$ cat src/rtl/modport_memory.sv
// modport_memory: 8x8 single-port synchronous RAM with registered read-before-write reads.
// Async active-low reset clears both the storage and the read register.
module modport_memory #(
   parameter int ADDR_WIDTH = 3,
   parameter int DATA_WIDTH = 8
) (
   input  logic                  clk,
   input  logic                  reset,
   input  logic [ADDR_WIDTH-1:0] addr,
   input  logic                  wr_en,
   input  logic                  rd_en,
   input  logic [DATA_WIDTH-1:0] wdata,
   output logic [DATA_WIDTH-1:0] rdata
);
   localparam int DEPTH = 2 ** ADDR_WIDTH;
   logic [DATA_WIDTH-1:0] mem_q [DEPTH];
   logic [DATA_WIDTH-1:0] rdata_q, rdata_d;
   // mem_q is sampled before this edge's write lands, giving read-before-write
   always_comb begin
      rdata_d = rdata_q;
      if (rd_en) rdata_d = mem_q[addr];
   end
   always_ff @(posedge clk or negedge reset) begin
      if (!reset) begin
         for (int i = 0; i < DEPTH; i++) mem_q[i] <= '0;
         rdata_q <= '0;
      end else begin
         if (wr_en) mem_q[addr] <= wdata;
         rdata_q <= rdata_d;
      end
   end
   assign rdata = rdata_q;
endmodule

$ cat config.mk
export PLATFORM = asap7
export DESIGN_NAME = modport_memory
export DESIGN_NICKNAME = d
export VERILOG_FILES = /design/src/rtl/modport_memory.sv
export SDC_FILE = /design/constraint.sdc
export NUM_CORES = 1
export LEC_CHECK = 0
export ABC_CLOCK_PERIOD_IN_PS = 190
export BUFFER_PORTS_ARGS = -buffer_cell BUFx2_ASAP7_75t_R
export CAP_MARGIN = 5
export CORE_MARGIN = 2
export CORE_UTILIZATION = 45
export CORNER = TC
export CTS_CLUSTER_SIZE = 24
export DETAILED_ROUTE_END_ITERATION = 12
export PLACE_DENSITY = 0.63
export SLEW_MARGIN = 25
export SYNTH_ARGS = -nofsm -noshare
export SYNTH_HDL_FRONTEND = slang
export SYNTH_SLANG_ARGS = --single-unit
$ cat constraint.sdc
# times in ps, capacitances in fF
create_clock -name clk -period 190 [get_ports clk]
set_input_delay 38 -clock clk [delete_from_list [all_inputs] [get_ports clk]]
set_output_delay 38 -clock clk [all_outputs]
set_load 0.5 [all_outputs]
==> metrics.md, run 1 <==
| Metric | Value |
|---|---|
| Routed Antenna Nets | 0 |
| Hold Path Sink | mem_q[58] |
| Post-synth top area cell | DFFASRHQNx1 |
| Detailed Route WL | between 1000 and 1500 um |
| Fillers | 651 |
| First-pass GRT wire length | ~1700 um |
| IO Port Bufs | 22 |
| Worst R2R End | rdata[4] |
| Area after DPL | 62.0 sq um |
| Largest net degree at the start of global routing | 73 |
| Power Dens Cells | 19,000 nW/um^2 |
| Sequential share of the synthesized area | 0.501 |
| Final Hold Fails | 0 |
| Share of post-route cells with drive strength above 1 | 0.289 |
| Pleak | between 0.04 and 0.05 uW |
| Failing checks | negative setup slack |
| Maximum VDD drop | 9.65 mV |
| Area occupied by multi-input gates | 23.2 sq um |
| Die area | about 230 sq um |
| Storage cell area | 27.3 sq um |
| R2R cell count | 3 |
| Final non-filler cell area | 65.0 sq um |
| Number of diodes | 0 |
| Avg Vias per Cell | 6.49 |
| CTS buffer count | 9 |
| Root Driver | BUFx4 |
| Worst-Margin Slew | 143 ps |
| Commonest cells after routing, fill and taps aside | 97 x NAND2x1, 72 x DFFASRHQNx1, 72 x TIEHIx1 |
| Min cycle time layout | 204 ps |
| Drt first pass iters | 2 |
| All-Layer GR Usage | 0.0573 |
| Gp weighted congestion | 0.564 |
| Row cnt | 40 |
| DPL Wire Length | 725 um |
| Startpoint types | register |
| Core area | 118 sq um |
| CP Max Fanout | 2 |
| Clk sinks | 72 |
| Count of final setup violators | 8 |
| CP endpoint kind | output port |
| # IOs | 23 |
| FF+latch count, synth | 72 |
| DRT iter0 DRCs | 133 |
| H-tree levels | 3 |
| Slew HR | 0.553 |
| Required @ worst endpoint | 152 ps |
| Yosys warns | 1 |
| Post-Place Setup Slack | -25.9 ps |
| Wirelength per Cell | about 1.9 um |
| Area share of the largest cell type after synthesis | 0.501 |
| CTS tree | built |
| Initial core utilization | 0.463 |
| M3 Usage GRT | 0.107 |
| DIE HEIGHT | 15.0 um |
| R2R Setup Slk | 22 ps |
| Max-slew violation count | 0 |
| Die width | 15.0 um |
| Vias in the first global route | 3,246 |
| Max-cap violations | 0 |
| Setup TNS | -53.7 ps |
| CP arrival | 166 ps |
| Reg-to-reg startpoint | mem_q[28] |
| Synthesized area per cell | 0.157 sq um |
| Clock-pin slew on the worst setup and hold paths | 22 ps |
| DR vias | about 3,600 |
| Clock buffer depth | 2 |
| Worst min-delay path class | in -> reg |
| DRC viols | 0 |
| Hold Crit Depth | 2 |
| Unrepaired setup endpoints after global routing | yes |
| GR peak layer | M2 |
| Worst-Skew Late Latency | 63 ps |
| GRT M2 Usage | 0.141 |
| Mapped Cells | 347 |
| Area Growth Syn to Fin | 19.1% |
| Grt M4 use | 0.0178 |
| CP Class | reg -> out |
| Final Skew | 3.46 ps |
| Status | complete, but fails checks |
| Max Clk Rate | 4900 MHz |
| Synth top area cells | DFFASRHQNx1 50%, NAND2x1 16%, NOR2x1 6.3% |
| Fin crit share | 1.07 |
| Fin nets | 484 |
| Mapped Area | 54.5 sq um |
| Yosys cell types | 23 |
| Most common cell after layout, fill and taps aside | NAND2x1 |
| Global route overflow | 0 |
| PnR worst setup slack | -14.1 ps |
| Min-delay src | wdata[2] |
==> layout make-up <==
type | count | share of cell area
Tie cell | 72 | 0.0485
Timing Repair Buffer | 65 | 0.0994
Inverter | 13 | 0.00920
Sequential cell | 72 | 0.420
Clock buffer | 15 | 0.0281
Tap cell | 80 | 0.0359
Multi-Input combinational cell | 236 | 0.358
Clock inverter | 1 | 0.00112
==> stage by stage <==
stage          cells  hold slack [ps]  utilization  total power (uW)
6_report         554             5.79        0.551              1230
5_1_grt          554             2.53        0.551              1280
4_1_cts          549             2.25        0.548              1230
3_5_place_dp     527             59.0        0.526               896
3_3_place_gp     527             58.6        0.526               893
2_1_floorplan    418             16.8            -               833
==> layer usage <==
metal | wire, um | up-vias | part of all wire
M2 | 446 | 2078 | 0.43
M7 | 0 | - | 0
M4 | 84 | 23 | 0.080
M1 | - | 1334 | -
M5 | 23 | 0 | 0.022
M3 | 493 | 158 | 0.47
M6 | 0 | 0 | 0
==> flip-flops by register name (all words and copies together), names as in the netlist <==
signal and flops:
mem_q 64, rdata 8
==> kinds of logic (layout without fill, tap and decap cells) <==
group,after synthesis,count (layout),share of synthesized area
simple gates,148,148,0.241
compound gates,88,88,0.185
flops,72,72,0.501
buf+inv,38,94,0.0727
other cells,1,72,0.000802
==> synthesized netlist by cell type, drive strengths merged <==
master      n
AO21       39
OA31        8
OA21       24
AO33       16
OR4         3
DFFASRHQN  72
BUF        25
NOR2       40
TIEHI       1
OAI21       1
AND4        2
INV        13
AND3        3
NAND2      97
AND2        3
==> worst max-delay path: stages (launching register included) <==
cell and delay (ps):
DFFASRHQNx1 69, INVx1 15, BUFx3 18
==> how the worst max path moves through the flow <==
stage	startpoint	to	slack [ps]
2_1_floorplan	addr[0]	mem_q[46]	0.2
3_3_place_gp	addr[0]	rdata[2]	-24
3_5_place_dp	addr[0]	rdata[2]	-26
4_1_cts	rdata[0]	rdata[0]	-15
5_1_grt	rdata[0]	rdata[0]	-21
6_report	rdata[0]	rdata[0]	-14
==> timing repair <==
item	4_1_cts	5_1_grt
hold buffers	0	1
resized for setup	8	0
endpoints found under the hold margin	0	3
pin swaps	0	0
endpoints found under the setup margin	8	8
setup buffers	6	4
==> power breakdown <==
part | internal [uW] | switching [uW]
logic | 184 | 132
registers | 510 | 79.4
clock network | 176 | 153
Note: power is estimated with default switching activity, not from simulation.
==> run 2: changes to the inputs <==
Settings changed: ABC_CLOCK_PERIOD_IN_PS 190 to 184.
Clock period 190 ps to 184 ps, I/O delays scaled along.
==> metrics.md, run 2 (same netlist as run 1, synthesis figures left out) <==
| Metric | Value |
|---|---|
| Slew HR | 0.560 (+0.00665) |
| Number of diodes | 0 (unchanged) |
| Hold Path Sink | mem_q[33] |
| Required @ worst endpoint | 147 ps (-5 ps) |
| Status | complete, but fails checks |
| Min cycle time layout | 201 ps |
| Failing checks | negative setup slack |
| Most common cell after layout, fill and taps aside | NAND2x1 |
| Vias in the first global route | 3,261 (+0.46%) |
| Biggest register | mem_q |
| CTS buffer count | 9 (unchanged) |
| Crit path cell chain | INVx1 -> BUFx3 |
| Power Dens Cells | 19,000 nW/um^2 (+0.23%) |
| CP Class | reg -> out |
| M4 wire len | 79 um (-6.0%) |
| Reg-to-reg startpoint | mem_q[46] |
| Gp weighted congestion | 0.569 (+0.83%) |
| CP max stage cell | DFFASRHQNx1 |
| Commonest cells after routing, fill and taps aside | 95 x NAND2x1, 72 x DFFASRHQNx1, 72 x TIEHIx1 |
| Clock group share of total power | 0.238 (-0.029) |
| Worst min-delay path class | in -> reg |
| Drt first pass iters | 4 (+2) |
| Min-delay src | wdata[1] |
| Die width | 15.0 um (unchanged) |
| Buf/Inv on CP | 2 (unchanged) |
| Startpoint types | register |
| Max-slew violation count | 0 (unchanged) |
| Wire length on M2 | 443 um (-0.67%) |
| CTS tree | built |
| Post-layout util | 0.548 (-0.00309) |
| Clock buffer depth | 2 (unchanged) |
| Share of post-route cells with drive strength above 1 | 0.289 (about the same) |
| Pint | 863 uW (-0.84%) |
| Final Skew | 3.48 ps (+0.0157 ps) |
| Area after DPL | 62.0 sq um (about the same) |
| DIE HEIGHT | 15.0 um (unchanged) |
| WL M3 | 494 um (+0.20%) |
| Unrepaired setup endpoints after global routing | yes |
| Worst R2R End | rdata[6] |
| Wirelength per Cell | 1.90 um (+0.26%) |
| Critical path's top delay family | flip-flops |
| Hold_ws | 4.70 ps (-1.09 ps) |
| Root Driver | BUFx4 |
| Slowest stage delay, CP | 69 ps (about the same) |
| Routed Antenna Nets | 0 (unchanged) |
| Max reg flops | 64 (unchanged) |
| Fin crit share | 1.09 |
| Initial core utilization | 0.463 (unchanged) |
| Max-cap violations | 0 (unchanged) |
| Die area | 225 sq um (unchanged) |
| Clk sinks | 72 (unchanged) |
| All-Layer GR Usage | 0.0578 (+0.000531) |
| Switching Share | 0.299 (+0.00355) |
| Pwr Total | 1230 uW (-0.33%) |
| H-tree levels | 3 (unchanged) |
| Area Growth Syn to Fin | 18.4% |
| Count of final setup violators | 8 (unchanged) |
| IO Port Bufs | 22 (unchanged) |
| R2R cell count | 3 (unchanged) |
| Avg Vias per Cell | 6.42 (-1.1%) |
| DPL Wire Length | 733 um (+1.2%) |
| Detailed Route WL | 1050 um (-0.29%) |
| Fin nets | 483 (-0.21%) |
| CP Max Fanout | 2 (unchanged) |
| DR vias | 3,536 (-1.6%) |
| Worst-Skew Late Latency | 63 ps (about the same) |
| Final Hold Fails | 0 (unchanged) |
| Maximum VDD drop | 9.39 mV (-2.7%) |
| CP arrival | 164 ps (-2 ps) |
| Combinational power share | 0.267 (+0.011) |
| DP Cell Count | 526 (-0.19%) |
| CP endpoint kind | output port |
| Global route overflow | 0 (unchanged) |
| Core area | 118 sq um (unchanged) |
| PnR worst setup slack | -16.8 ps (-2.72 ps) |
| Hold Crit Depth | 2 (unchanged) |
| # IOs | 23 (unchanged) |
| DRC viols | 0 (unchanged) |
| Row cnt | 40 (unchanged) |
| Clock-pin slew on the worst setup and hold paths | 23 ps (about the same) |
| Largest net degree at the start of global routing | 73 (unchanged) |
| First-pass GRT wire length | 1680 um (+0.12%) |
| Pleak | 0.0417 uW (-2.0%) |
| Critical Path Source | rdata[6] |
| DRT iter0 DRCs | 116 (-13%) |
| Worst-Margin Slew | 141 ps (-2.13 ps) |
| NetSw | 368 uW (+0.86%) |
| Flop pwr share | 0.495 (+0.017) |
| Max Clk Rate | approximately 5000 MHz |
| R2R Setup Slk | 15 ps (-8 ps) |
| Fin cells | 551 (-0.54%) |
| Final non-filler cell area | 64.6 sq um (-0.56%) |
==> run 2: cell count changes in the layout (fill, tap and decap cells not counted), sizes merged <==
cell  before  now
BUF       80   78
INV       14   13
==> run 2: per-stage QoR <==
| step | setup WS (ps) | setup TNS (ps) |
|---|---|---|
| CTS | -22.2 | -113 |
| finish | -16.8 | -87.1 |
| global route | -25.8 | -165 |
| global placement | -24.7 | -1210 |
| detailed placement | -25.4 | -1301 |
| floorplan | -0.327 | -0.627 |
==> run 2: worst max path at each step <==
stage / end / depth (start not counted)
floorplan: mem_q[46] / 6
global placement: mem_q[43] / 6
detailed placement: mem_q[40] / 6
CTS: rdata[6] / 2
global route: rdata[6] / 2
finish: rdata[6] / 2
==> run 2: power by group through the flow <==
stage | Clock [uW] | Combinational, uW | Sequential (uW)
2_1_floorplan | 0 | 252 | 612
3_3_place_gp | 0 | 304 | 623
3_5_place_dp | 0 | 307 | 621
4_1_cts | 297 | 325 | 610
5_1_grt | 314 | 346 | 616
6_report | 293 | 329 | 609
==> run 2: what timing repair did <==
action / CTS / global route
endpoints found under the hold margin: 0 / 10
setup buffers: 7 / 2
gates resized for setup: 8 / 0
hold buffers: 0 / 2
endpoints found under the setup margin: 8 / 8
pin swaps: 0 / 0
==> run 2: routing by layer <==
metal	vias up	part of all wire	global-route usage
M7	-	0	0
M6	0	0	0
M5	0	0.027	0.0220
M4	24	0.076	0.0176
M3	153	0.47	0.107
M2	2029	0.42	0.138
M1	1330	-	-
==> run 2: area by class of cell <==
| type | instances | area [sq um] |
|---|---|---|
| Clock buffer | 14 | 1.52 |
| Fill cell | 641 | 53.2 |
| Inverter | 13 | 0.598 |
| Multi-Input combinational cell | 236 | 23.3 |
| Sequential cell | 72 | 27.3 |
| Tap cell | 80 | 2.33 |
| Tie cell | 72 | 3.15 |
| Timing Repair Buffer | 64 | 6.36 |
==> run 2: worst reg2reg max path, stage delays in order, from the launching register on <==
cell and delay (ps):
DFFASRHQNx1 74, NAND2x1 21, AO33x2 33, OA31x2 26
==> run 3: changes to the inputs <==
Settings changed: CTS_BUF_LIST set to BUFx4_ASAP7_75t_R.
==> metrics.md, run 3 (same netlist as run 1, synthesis figures left out) <==
| Metric | Value |
|---|---|
| Core area | 118 sq um (unchanged) |
| Fin cells | 551 (unchanged) |
| Worst-Skew Late Latency | 62 ps (about the same) |
| Wirelength per Cell | 1.90 um (+0.19%) |
| CP arrival | 164 ps (about the same) |
| Required @ worst endpoint | 147 ps (about the same) |
| Most common cell after layout, fill and taps aside | NAND2x1 |
| GRT M2 Usage | 0.138 (+0.000157) |
| IO Port Bufs | 22 (unchanged) |
| DR vias | 3,524 (-0.34%) |
| Commonest cells after routing, fill and taps aside | 95 x NAND2x1, 72 x DFFASRHQNx1, 72 x TIEHIx1 |
| Avg Vias per Cell | 6.40 (-0.34%) |
| Pint | 837 uW (-2.9%) |
| Count of final setup violators | 8 (unchanged) |
| Hold_ws | 4.69 ps (-0.00859 ps) |
| Pwr Total | 1210 uW (-2.0%) |
| Gp weighted congestion | 0.569 (unchanged) |
| CP max stage cell | DFFASRHQNx1 |
| Crit path cell chain | INVx1 -> BUFx3 |
| Clock-pin slew on the worst setup and hold paths | 23 ps (about the same) |
| Critical path's top delay family | flip-flops |
| Area Growth Syn to Fin | 18.1% |
| Max Clk Rate | 4980 MHz (about the same) |
| Flop pwr share | 0.505 (+0.010) |
| Largest net degree at the start of global routing | 73 (unchanged) |
| Global route overflow | 0 (unchanged) |
| Die width | 15.0 um (unchanged) |
| Routed Antenna Nets | 0 (unchanged) |
| All-Layer GR Usage | 0.0580 (+0.000181) |
| Status | complete, but fails checks |
| Area after DPL | 62.0 sq um (unchanged) |
| CP endpoint kind | output port |
| Max reg flops | 64 (unchanged) |
| Row cnt | 40 (unchanged) |
| Number of diodes | 0 (unchanged) |
| Maximum VDD drop | 9.42 mV (+0.38%) |
| Die area | 225 sq um (unchanged) |
| NetSw | 368 uW (+0.25%) |
| Worst-Margin Slew | 135 ps (-6.09 ps) |
| Pleak | 0.0414 uW (-0.70%) |
| DRC viols | 0 (unchanged) |
| Fin crit share | 1.09 (about the same) |
| Buf/Inv on CP | 2 (unchanged) |
| Share of post-route cells with drive strength above 1 | 0.289 (unchanged) |
| Min cycle time layout | 201 ps (+0.137 ps) |
| DIE HEIGHT | 15.0 um (unchanged) |
| DPL Wire Length | 733 um (unchanged) |
| Max-slew violation count | 0 (unchanged) |
| Vias in the first global route | 3,266 (+0.15%) |
| DP Cell Count | 526 (unchanged) |
| Drt first pass iters | 4 (unchanged) |
| Unrepaired setup endpoints after global routing | yes |
| Max-cap violations | 0 (unchanged) |
| Worst min-delay path class | in -> reg |
| Final Skew | 3.60 ps (+0.124 ps) |
| PnR worst setup slack | -16.9 ps (-0.137 ps) |
| Combinational power share | 0.273 (+0.006) |
| H-tree levels | 3 (unchanged) |
| Fin nets | 483 (unchanged) |
| Final Hold Fails | 0 (unchanged) |
| Startpoint types | register |
| GR peak layer | M2 |
| Initial core utilization | 0.463 (unchanged) |
| Biggest register | mem_q |
| Failing checks | negative setup slack |
| CTS tree | built |
| CP Max Fanout | 2 (unchanged) |
| Clk sinks | 72 (unchanged) |
| Final non-filler cell area | 64.4 sq um (-0.27%) |
| Clock buffer depth | 2 (unchanged) |
| Power Dens Cells | 18,700 nW/um^2 (-1.7%) |
| Grt M4 use | 0.0176 (unchanged) |
| CTS buffer count | 9 (unchanged) |
| Slew HR | 0.579 (+0.0190) |
| Root Driver | BUFx4 |
| Post-Place Setup Slack | -25.4 ps (unchanged) |
| M3 Usage GRT | 0.107 (+0.000263) |
| Switching Share | 0.306 (+0.00680) |
| # IOs | 23 (unchanged) |
| Clock group share of total power | 0.223 (-0.015) |
| Detailed Route WL | 1050 um (+0.19%) |
| Slowest stage delay, CP | 69 ps (about the same) |
| First-pass GRT wire length | 1680 um (+0.18%) |
| CP Class | reg -> out |
| DRT iter0 DRCs | 130 (+12%) |
run 3: changes by cell type in the layout (fill, tap and decap cells not counted), sizes merged:
cell,delta
BUF,-2
INV,+2
run 3: path summary, 6_finish.rpt:
path / to / from / slack [ps] / depth (start not counted)
setup / recovery: rdata[6] / rdata[6] / -17 / 2
hold / removal: mem_q[33] / wdata[1] / 5 / 2
setup reg to reg: rdata[6] / mem_q[46] / 14 / 3
hold reg to reg: mem_q[62] / mem_q[62] / 59 / 1
max in group asynchronous: mem_q[54] / reset / 128 / 3
min in group asynchronous: mem_q[27] / reset / 11 / 3
run 3: per-layer routing:
layer,vias up,wire [um]
M4,25,83
M1,1330,-
M2,2025,441
M5,0,30
M6,0,0
M3,144,492
M7,-,0
run 3: final cells by class:
class	count	area [sq um]
Fill cell	641	53.4
Clock inverter	2	0.117
Tap cell	80	2.33
Timing Repair Buffer	64	6.36
Sequential cell	72	27.3
Tie cell	72	3.15
Clock buffer	12	1.22
Multi-Input combinational cell	236	23.3
Inverter	13	0.598
run 3: power groups by stage:
stage	clock network, uW	logic, uW	registers [uW]
floorplan	0	252	612
global placement	0	304	623
detailed placement	0	307	621
CTS	273	325	610
global route	290	346	616
finish	269	329	609
run 3: timing repair:
| action | CTS | global route |
|---|---|---|
| setup buffers | 7 | 2 |
| setup endpoints to repair | 8 | 8 |
| hold endpoints to repair | 1 | 1 |
| gates resized for setup | 8 | 0 |
| hold buffers | 1 | 1 |
| gates cloned | 0 | 0 |
run 3: stage by stage:
step                 util  setup TNS, ps
floorplan               -         -0.627
global placement    0.526          -1210
detailed placement  0.526          -1301
CTS                 0.545           -114
global route        0.547           -165
finish              0.547          -86.4
